File: src/rtl/room_sequencer_if.sv
// Handshake bundle between the map top level and the room sequencer.
// Player position/frame timing flow in; room selection and relocation flow out.
interface room_sequencer_if;
    logic       frameStart;
    logic [9:0] playerX;
    logic [8:0] playerY;
    logic       gateOpen;
    logic [2:0] roomIndex;
    logic [7:0] wallColor;
    logic       loadPlayer;
    logic [9:0] newPlayerX;
    logic [8:0] newPlayerY;
    logic       transitioning;

    modport master (
        output frameStart, playerX, playerY, gateOpen,
        input  roomIndex, wallColor, loadPlayer, newPlayerX, newPlayerY, transitioning
    );

    modport slave (
        input  frameStart, playerX, playerY, gateOpen,
        output roomIndex, wallColor, loadPlayer, newPlayerX, newPlayerY, transitioning
    );
endinterface

File: src/rtl/room_sequencer.sv
// Room sequencer: edge-exit detection, next-room selection, player relocation, map blanking.
// Optional macro CASTLE_GATE_EN: north exit from START_ROOM is held off while gateOpen=0.
module room_sequencer #(
    parameter int NUM_ROOMS    = 6,
    parameter int START_ROOM   = 0,
    parameter int EDGE_LEFT    = 8,
    parameter int EDGE_RIGHT   = 624,
    parameter int EDGE_TOP     = 4,
    parameter int EDGE_BOTTOM  = 470,
    parameter int ENTRY_MARGIN = 24,
    parameter int BLANK_FRAMES = 2
) (
    input  logic              clk_vga,
    input  logic              rst,
    room_sequencer_if.slave   bus
);

    typedef enum logic [1:0] {PLAY, SWAP, BLANK} state_t;

    localparam logic [3:0] NR        = 4'(NUM_ROOMS);
    localparam logic [2:0] START_IDX = 3'(START_ROOM);
    localparam logic [9:0] LEFT      = 10'(EDGE_LEFT);
    localparam logic [9:0] RIGHT     = 10'(EDGE_RIGHT);
    localparam logic [8:0] TOP       = 9'(EDGE_TOP);
    localparam logic [8:0] BOTTOM    = 9'(EDGE_BOTTOM);
    localparam logic [9:0] ENTRY_E   = 10'(EDGE_LEFT + ENTRY_MARGIN);
    localparam logic [9:0] ENTRY_W   = 10'(EDGE_RIGHT - ENTRY_MARGIN);
    localparam logic [8:0] ENTRY_N   = 9'(EDGE_BOTTOM - ENTRY_MARGIN);
    localparam logic [8:0] ENTRY_S   = 9'(EDGE_TOP + ENTRY_MARGIN);
    localparam logic [3:0] CNT_LAST  = 4'(BLANK_FRAMES - 1);

    function automatic logic [7:0] room_color(input logic [2:0] r);
        case (r)
            3'd0:    return 8'hFC;
            3'd1:    return 8'h1C;
            3'd2:    return 8'h03;
            3'd3:    return 8'hE0;
            3'd4:    return 8'hE3;
            3'd5:    return 8'h1F;
            3'd6:    return 8'h92;
            default: return 8'h6D;
        endcase
    endfunction

    // Argument is always below 2*NUM_ROOMS, so a single conditional subtract suffices.
    function automatic logic [2:0] wrap_room(input logic [3:0] v);
        logic [3:0] d;
        d = v - NR;
        return (v >= NR) ? d[2:0] : v[2:0];
    endfunction

    state_t     state;
    logic [3:0] frame_cnt;

    logic       hit_n, hit_s, hit_w, hit_e, any_exit;
    logic [2:0] next_room;
    logic [9:0] next_x;
    logic [8:0] next_y;
    logic [3:0] room_ext;

    assign room_ext = {1'b0, bus.roomIndex};

    always_comb begin
`ifdef CASTLE_GATE_EN
        hit_n = (bus.playerY <= TOP) && !((bus.roomIndex == START_IDX) && !bus.gateOpen);
`else
        hit_n = (bus.playerY <= TOP);
`endif
        hit_s    = (bus.playerY >= BOTTOM);
        hit_w    = (bus.playerX <= LEFT);
        hit_e    = (bus.playerX >= RIGHT);
        any_exit = hit_n | hit_s | hit_w | hit_e;

        next_room = bus.roomIndex;
        next_x    = bus.playerX;
        next_y    = bus.playerY;
        // Priority N > S > W > E; decrements add NUM_ROOMS first so they never go negative.
        if (hit_n) begin
            next_room = wrap_room(room_ext + 4'd1);
            next_y    = ENTRY_N;
        end else if (hit_s) begin
            next_room = wrap_room(room_ext + NR - 4'd1);
            next_y    = ENTRY_S;
        end else if (hit_w) begin
            next_room = wrap_room(room_ext + NR - 4'd2);
            next_x    = ENTRY_W;
        end else if (hit_e) begin
            next_room = wrap_room(room_ext + 4'd2);
            next_x    = ENTRY_E;
        end
    end

    always_ff @(posedge clk_vga or posedge rst) begin
        if (rst) begin
            state             <= PLAY;
            frame_cnt         <= 4'd0;
            bus.roomIndex     <= START_IDX;
            bus.wallColor     <= room_color(START_IDX);
            bus.loadPlayer    <= 1'b0;
            bus.newPlayerX    <= 10'd0;
            bus.newPlayerY    <= 9'd0;
            bus.transitioning <= 1'b0;
        end else begin
            case (state)
                PLAY: begin
                    if (bus.frameStart && any_exit) begin
                        state             <= SWAP;
                        bus.roomIndex     <= next_room;
                        bus.wallColor     <= room_color(next_room);
                        bus.loadPlayer    <= 1'b1;
                        bus.newPlayerX    <= next_x;
                        bus.newPlayerY    <= next_y;
                        bus.transitioning <= 1'b1;
                    end
                end
                SWAP: begin
                    // A frameStart landing here does not count toward the blank period.
                    state          <= BLANK;
                    bus.loadPlayer <= 1'b0;
                end
                BLANK: begin
                    if (bus.frameStart) begin
                        if (frame_cnt == CNT_LAST) begin
                            frame_cnt         <= 4'd0;
                            state             <= PLAY;
                            bus.transitioning <= 1'b0;
                        end else begin
                            frame_cnt <= frame_cnt + 4'd1;
                        end
                    end
                end
                default: begin
                    state             <= PLAY;
                    bus.loadPlayer    <= 1'b0;
                    bus.transitioning <= 1'b0;
                end
            endcase
        end
    end

endmodule

File: src/flat_wrapper.sv
// flat-port wrapper written by rule: the top's interface ports become plain ports
module room_sequencer_flat 
#(
    parameter int NUM_ROOMS    = 6,
    parameter int START_ROOM   = 0,
    parameter int EDGE_LEFT    = 8,
    parameter int EDGE_RIGHT   = 624,
    parameter int EDGE_TOP     = 4,
    parameter int EDGE_BOTTOM  = 470,
    parameter int ENTRY_MARGIN = 24,
    parameter int BLANK_FRAMES = 2
)
  (clk_vga, rst, bus_frameStart, bus_playerX, bus_playerY, bus_gateOpen, bus_roomIndex, bus_wallColor, bus_loadPlayer, bus_newPlayerX, bus_newPlayerY, bus_transitioning);
  room_sequencer_if bus_i ();
  input  logic clk_vga;
  input  logic rst;
  input wire logic [$bits(bus_i.frameStart)-1:0] bus_frameStart;
  input wire logic [$bits(bus_i.playerX)-1:0] bus_playerX;
  input wire logic [$bits(bus_i.playerY)-1:0] bus_playerY;
  input wire logic [$bits(bus_i.gateOpen)-1:0] bus_gateOpen;
  output wire logic [$bits(bus_i.roomIndex)-1:0] bus_roomIndex;
  output wire logic [$bits(bus_i.wallColor)-1:0] bus_wallColor;
  output wire logic [$bits(bus_i.loadPlayer)-1:0] bus_loadPlayer;
  output wire logic [$bits(bus_i.newPlayerX)-1:0] bus_newPlayerX;
  output wire logic [$bits(bus_i.newPlayerY)-1:0] bus_newPlayerY;
  output wire logic [$bits(bus_i.transitioning)-1:0] bus_transitioning;
  assign bus_i.frameStart = bus_frameStart;
  assign bus_i.playerX = bus_playerX;
  assign bus_i.playerY = bus_playerY;
  assign bus_i.gateOpen = bus_gateOpen;
  assign bus_roomIndex = bus_i.roomIndex;
  assign bus_wallColor = bus_i.wallColor;
  assign bus_loadPlayer = bus_i.loadPlayer;
  assign bus_newPlayerX = bus_i.newPlayerX;
  assign bus_newPlayerY = bus_i.newPlayerY;
  assign bus_transitioning = bus_i.transitioning;
  room_sequencer #(.NUM_ROOMS(NUM_ROOMS), .START_ROOM(START_ROOM), .EDGE_LEFT(EDGE_LEFT), .EDGE_RIGHT(EDGE_RIGHT), .EDGE_TOP(EDGE_TOP), .EDGE_BOTTOM(EDGE_BOTTOM), .ENTRY_MARGIN(ENTRY_MARGIN), .BLANK_FRAMES(BLANK_FRAMES)) u_core (.clk_vga(clk_vga), .rst(rst), .bus(bus_i));
endmodule
File: config.mk
export PLATFORM = ihp-sg13g2
export DESIGN_NAME = room_sequencer_flat
export DESIGN_NICKNAME = d
export VERILOG_FILES = /design/src/rtl/room_sequencer_if.sv /design/src/rtl/room_sequencer.sv /design/src/flat_wrapper.sv
export SDC_FILE = /design/constraint.sdc
export NUM_CORES = 1
export LEC_CHECK = 0
export BUFFER_PORTS_ARGS = -buffer_cell sg13g2_buf_2
export CAP_MARGIN = 20
export CORE_MARGIN = 20
export CORE_UTILIZATION = 45
export CTS_CLUSTER_DIAMETER = 100
export DETAILED_ROUTE_END_ITERATION = 12
export GPL_TIMING_DRIVEN = 0
export PLACE_DENSITY = 0.7
export SYNTH_ARGS = -nofsm -noshare
export SYNTH_HDL_FRONTEND = slang
export SYNTH_SLANG_ARGS = --single-unit
File: constraint.sdc
create_clock -name clk_vga -period 2.35 [get_ports clk_vga]
set_clock_uncertainty 0.05 [all_clocks]
set_input_delay 0.1175 -clock clk_vga [delete_from_list [all_inputs] [get_ports clk_vga]]
set_output_delay 0.1175 -clock clk_vga [all_outputs]
set_load 0.02 [all_outputs]
==> run_results.csv, run 1 <==
group,metric,value,unit
clock_tree,cts_buffers,9,
synthesis,yosysSeqAreaShare,49.98,%
timing,whs,0.02498,ns
floorplan,die-area,16530,um2
layout,multi_input_area,1450,um2
layout,final_area,4257,um2
timing,max_slew_margin,87.24,%
clock_tree,clock_latency,0.23,ns
floorplan,start_util,48.05,%
route,via_per_inst,5.861,
synthesis,synthesis.instances,216,
setup_path,reg2regPathDepth,12,
layout,fin_nets,316,
placement,dp.cells,282,
clock_tree,cts_buffer_depth,2,
setup_path,rrSetupSlack,0.70,ns
clock_tree,post_cts_resized,0,
setup_path,end_kind,"flop",
layout,final_layout_size_suffix_gt1_share,26.78,%
run_status,status,"completed",
global_routing,grt_pass1_vias,1767,
job,maxCapViolations,0,
setup_path,crit_fanout,8,
floorplan,core-area,7345,um2
route,vias,1729,
worst_hold_path,hold_start,"bus_playerX[2]",
power_and_ir_drop,ir_drop,3743,uV
setup_path,reg2reg_from,"u_core.state[0]$_DFFE_PP0P_",
timing,tns,0,ns
layout,fillCellCount,429,
floorplan,ios,55,
power_and_ir_drop,p_per_area,546.6,nW/um2
synthesis,synth_nets,239,
route,firstDrtPassIters,4,
timing,drv_fanout,0,
clock_tree,postCtsSetupBuffers,0,
floorplan,die_width,128.6,um
layout,regArea,1764,um2
placement,dpl_cell_area,4104,um2
timing,drv_slew,0,
worst_hold_path,min_to,"u_core.bus.newPlayerX[2]$_DFFE_PP0P_",
setup_path,cp-start-kind,"flop",
clock_tree,postCtsHoldBufs,0,
placement,port_buffers,53,
timing,setup_violations,0,
route,drt_iter0_drc,68,
setup_path,crit_arrival,1.69,ns
placement,gp_congestion,0.5202,
route,avgRoutedWirePerCell,25.38,um
global_routing,antenna_found_initial,0,
worst_hold_path,hold_class,"in2reg",
route,drc_errors,0,
global_routing,gr-total-overflow,0,
timing,finalCriticalPeriod,1.652,ns
layout,final_util,57.95,%
clock_tree,cts_max_level,3,
timing,rsz0062_at_grt,"no",
floorplan,die_h,128.6,um
setup_path,reg2reg_to,"u_core.bus.newPlayerY[8]$_DFFE_PP0P_",
clock_tree,cts_tree,"built",
global_routing,grt_pass1_wl,11440,um
setup_path,crit_required,2.39,ns
setup_path,path_class,"reg2reg",
layout,diodes,0,
timing,worst_pin_slew,0.3199,ns
power_and_ir_drop,p_leak,212.3,nW
synthesis,syn_area_per_cell,16.34,um2
timing,fin_crit_sh,70.32,%
global_routing,grt_max_degree,9,
synthesis,ys_types,30,
synthesis,ys_ff_latch,36,
clock_tree,cts_root_buf,"buf_4",
clock_tree,cts.clk_slew.worst_paths,0.05,ns
floorplan,tap_cells,0,
layout,final_cells,295,
worst_hold_path,holdPathStages,3,
timing,max_freq,605.2,MHz
floorplan,fp-row-count,22,
route,ant_nets,0,
clock_tree,cts.sinks,36,
timing,timing_hold_violations_final,0,
placement,dp_hpwl,5894,um
layout,area_growth,20.62,%
synthesis,yosysWarningCount,1,
global_routing,grt_use_total,6.508,%
route,wl,7486,um
synthesis,netlist_area,3529,um2
[critical path, cell delays in order, from the launching register on]
cell and delay, ns:
dfrbpq_1 0.22, nor2b_1 0.07, and2_1 0.08, buf_1 0.12, inv_1 0.06, a21o_1 0.08, buf_4 0.11, buf_8 0.07
buf_1 0.17, buf_4 0.15, buf_1 0.20, nand2_1 0.09, o21ai_1 0.05
[cell families (layout without fill, tap and decap cells)]
group	count (synthesis)	in the layout	synth area share (%)
buffers and inverters	35	114	8.947
flip-flops	36	36	49.98
XOR/XNOR	8	8	3.291
multiplexers	6	6	3.137
AND/OR/NAND/NOR	76	76	19.13
AO/OA/AOI/OAI	55	55	15.52
[flip-flops by register name (all words and copies together) (netlist names)]
signal and cells:
u_core.bus.newPlayerX 10, u_core.bus.newPlayerY 9, u_core.bus.wallColor 6, u_core.frame_cnt 4, u_core.bus.roomIndex 3, u_core.state 2
u_core.bus.loadPlayer 1, u_core.bus.transitioning 1
[routing by layer]
| layer | GRT usage (%) | vias up | part of all wire, % | wire [um] |
|---|---|---|---|---|
| Metal1 | - | 916 | - | - |
| Metal2 | 15.82 | 783 | 52 | 3881 |
| Metal3 | 10.76 | 28 | 47 | 3487 |
| Metal4 | 0.02888 | 2 | 1.5 | 113 |
| Metal5 | 0 | - | 0.040 | 3 |
[worst max-delay path by stage]
stage,to,depth (start not counted),startpoint,slack [ns]
after floorplan,u_core.bus.wallColor[3]$_DFFE_PP1P_,7,u_core.bus.roomIndex[1]$_DFFE_PP0P_,1.11
after global placement,u_core.bus.wallColor[3]$_DFFE_PP1P_,8,bus_playerY[4],0.97
after detailed placement,u_core.bus.newPlayerY[8]$_DFFE_PP0P_,13,bus_playerY[4],0.51
after CTS,u_core.bus.newPlayerY[8]$_DFFE_PP0P_,12,u_core.state[0]$_DFFE_PP0P_,0.65
after global routing,u_core.bus.newPlayerY[8]$_DFFE_PP0P_,12,u_core.state[0]$_DFFE_PP0P_,0.52
final,u_core.bus.newPlayerY[8]$_DFFE_PP0P_,12,u_core.state[0]$_DFFE_PP0P_,0.70
[cells in the mapped netlist]
cell       n  share of area (%)
nand2_2    2               0.62
a21oi_1   11                2.8
mux2_2     1               0.57
or3_1      2               0.72
and3_1     4                1.4
a21o_1     9                3.2
nand2b_1   1               0.26
nor4_1     2               0.62
nor2b_1    2               0.51
nand4_1    1               0.31
a22oi_1    9                2.8
inv_2      1               0.21
inv_1     20                3.1
buf_1      4               0.82
buf_4      4                1.6
o21ai_1   26                6.7
mux2_1     5                2.6
and2_1     2               0.51
xnor2_1    5                2.1
nor3_1     6                1.5
buf_2      2               0.51
dfrbpq_1  36                 50
or4_1      2               0.82
nand3_1    9                2.3
xor2_1     3                1.2
nor4_2     1               0.62
nand2_1   27                5.6
buf_8      4                2.7
nor2_1    13                2.7
or2_2      2               0.62
[cell usage in the layout (no fill, tap or decap), drive strengths merged]
cell,n
and3,4
a21o,9
nand4,1
nand3,9
xor2,3
and2,2
buf,89
xnor2,5
or2,2
nand2b,1
nand2,29
a22oi,9
nor3,6
mux2,6
dfrbpq,36
inv,25
nor2,13
nor2b,2
o21ai,26
or3,2
nor4,3
a21oi,11
or4,2
[report_power, final]
group	internal, mW	switching, mW
Sequential	1.14	0.0775
Clock	0.145	0.149
Combinational	0.369	0.444
[final cells by class]
cell class / count / share of cell area [%]
Inverter: 21 / 2.728
Clock inverter: 4 / 0.5115
Buffer: 14 / 4.689
Clock buffer: 9 / 3.069
Multi-Input combinational cell: 145 / 34.06
Sequential cell: 36 / 41.43
Timing Repair Buffer: 66 / 13.51
[per-stage QoR]
stage	power, mW	setup WS (ns)
detailed placement	2.056	0.5132
finish	2.327	0.6976
global placement	2.022	0.9653
floorplan	1.757	1.108
global route	2.468	0.5165
CTS	2.355	0.6523
Note: power is estimated with default switching activity, not from simulation.
==> inputs of run 2 (changes only) <==
==> constraint.sdc (replaced) <==
create_clock -name clk_vga -period 1.6 [get_ports clk_vga]
set_clock_uncertainty 0.05 [all_clocks]
set_input_delay 0.08 -clock clk_vga [delete_from_list [all_inputs] [get_ports clk_vga]]
set_output_delay 0.08 -clock clk_vga [all_outputs]
set_load 0.02 [all_outputs]
==> run_results.csv, run 2 (synthesized netlist as in run 1, its figures left out) <==
group,metric,value,unit
layout,top_register,"u_core.bus.newPlayerX",
power_and_ir_drop,p_clk_share,12.6,%
route,drt_iter0_drc,76,
clock_tree,postCtsSetupBuffers,0,
clock_tree,clock_latency,0.23,ns
power_and_ir_drop,power.total,3.436,mW
layout,most-common-layout-cells,"58 x buf_2, 36 x dfrbpq_1, 26 x o21ai_1, 26 x nand2_1, 24 x inv_1",
floorplan,ios,55,
timing,max_slew_margin,87.40,%
route,via_per_inst,5.834,
worst_hold_path,hold_class,"in2reg",
run_status,status,"completed",
setup_path,crit_path_frequent_cell,"buf_2",
setup_path,rrSetupSlack,0.14,ns
timing,worst_pin_slew,0.3160,ns
setup_path,path_class,"in2reg",
layout,area_growth,24.16,%
layout,final_util,59.66,%
setup_path,crit_arrival,1.56,ns
clock_tree,cts_tree,"built",
clock_tree,cts.sinks,36,
clock_tree,cts_max_level,3,
global_routing,grt_pass1_vias,1792,
layout,multi_input_area,1462,um2
route,avgRoutedWirePerCell,25.24,um
timing,setup_violations,0,
clock_tree,cts_root_buf,"buf_4",
timing,finalCriticalPeriod,1.519,ns
floorplan,die_width,128.6,um
timing,drv_fanout,0,
timing,rsz0062_at_grt,"no",
timing,drv_slew,0,
floorplan,die_h,128.6,um
power_and_ir_drop,p_sw_share,28.89,%
route,ant_nets,0,
setup_path,crit_path_cell_trace,"dlygate4sd3_1, buf_2, nor3_2, nand2b_1, nand2_2, a21o_1, buf_4, buf_8, buf_2, buf_4, buf_2, o21ai_1",
layout,diodes,0,
route,vias,1756,
setup_path,end_kind,"flop",
placement,gp_congestion,0.5202,
global_routing,grt_use_total,6.602,%
layout,regArea,1764,um2
floorplan,die-area,16530,um2
layout,final_common_cell,"buf_2",
power_and_ir_drop,internal-power,2.443,mW
route,firstDrtPassIters,4,
power_and_ir_drop,power_frac_seq,52.1,%
layout,fillCellCount,420,
power_and_ir_drop,ir_drop,4951,uV
global_routing,antenna_found_initial,0,
timing,timing_hold_violations_final,0,
global_routing,grt_max_degree,9,
setup_path,slowest_delay,0.36,ns
route,wl,7598,um
timing,max_freq,658.4,MHz
placement,dp_hpwl,5894,um
layout,fin_nets,322,
floorplan,tap_cells,0,
setup_path,crit_fanout,8,
placement,post-place-ws,-0.1993,ns
setup_path,cp-startpoint,"bus_playerX[1]",
floorplan,core-area,7345,um2
setup_path,cp_slowest_cell,"dlygate4sd3_1",
global_routing,grt_pass1_wl,11620,um
layout,top_regs,"u_core.bus.newPlayerX (10), u_core.bus.newPlayerY (9), u_core.bus.wallColor (6)",
floorplan,start_util,48.05,%
clock_tree,cts.clk_slew.worst_paths,0.04,ns
placement,port_buffers,53,
power_and_ir_drop,netSwitchingPower,0.9925,mW
setup_path,reg2reg_from,"u_core.bus.roomIndex[1]$_DFFE_PP0P_",
layout,final_layout_size_suffix_gt1_share,28.24,%
layout,largest_reg_flops,10,
clock_tree,cts_buffers,9,
power_and_ir_drop,p_leak,207.9,nW
timing,fin_crit_sh,94.92,%
job,maxCapViolations,0,
global_routing,gr-total-overflow,0,
setup_path,crit_required,1.64,ns
power_and_ir_drop,power_frac_comb,35.3,%
clock_tree,cts_buffer_depth,2,
timing,setup_ws,0.08121,ns
setup_path,cp-start-kind,"input pin",
floorplan,fp-row-count,22,
route,drc_errors,0,
power_and_ir_drop,p_per_area,784.2,nW/um2
worst_hold_path,hold_start,"bus_playerX[5]",
[run 2: metrics by stage]
| step | TNS, ns | cells | cell area, um2 | hold slack, ns |
|---|---|---|---|---|
| global placement | 0 | 269 | 4010 | 0.2119 |
| floorplan | 0 | 216 | 3529 | 0.1351 |
| global route | 0 | 301 | 4382 | 0.01248 |
| finish | 0 | 301 | 4382 | 0.009763 |
| CTS | 0 | 302 | 4376 | 0.003675 |
| detailed placement | -1.934 | 282 | 4104 | 0.2187 |
[run 2: final timing paths]
kind | endpoint | depth (start not counted)
min | u_core.bus.newPlayerX[5]$_DFFE_PP0P_ | 3
max reg2reg | u_core.bus.wallColor[3]$_DFFE_PP1P_ | 8
max in group asynchronous | u_core.frame_cnt[0]$_DFFE_PP0P_ | 4
min reg2reg | u_core.bus.newPlayerX[5]$_DFFE_PP0P_ | 2
max | u_core.bus.wallColor[4]$_DFFE_PP1P_ | 12
min in group asynchronous | u_core.bus.newPlayerY[7]$_DFFE_PP0P_ | 3
[run 2: what timing repair did]
action	4_1_cts	5_1_grt
setup endpoints to repair	11	11
hold buffers	7	0
gates cloned	0	0
resized for setup	3	3
hold endpoints to repair	7	0
[run 2: cell type report]
type                            count  area share (%)
Inverter                           21           2.650
Multi-Input combinational cell    145           33.37
Clock buffer                        9           2.981
Timing Repair Buffer               73           15.86
Clock inverter                      4          0.4969
Buffer                             13           4.389
Sequential cell                    36           40.25
[run 2: routing by layer]
metal,global-route usage [%],vias to the layer above,wire length [um]
Metal4,0.02888,0,116
Metal5,0,-,0
Metal1,-,928,-
Metal3,10.74,25,3476
Metal2,16.29,803,4005
[run 2: power groups by stage]
stage	registers, mW	logic, mW	clock network [mW]
after CTS	1.79	1.23	0.446
final	1.79	1.21	0.434
after detailed placement	1.81	1.21	0
after global placement	1.80	1.17	0
after floorplan	1.94	0.640	0
after global routing	1.82	1.33	0.490
[run 2: worst max-delay path: cells and delay by family]
kind / cells / cell delay [ns]
AOI/OAI and AO/OA: 2 / 0.23
buffers and inverters: 7 / 0.97
and+or+nand+nor: 3 / 0.28
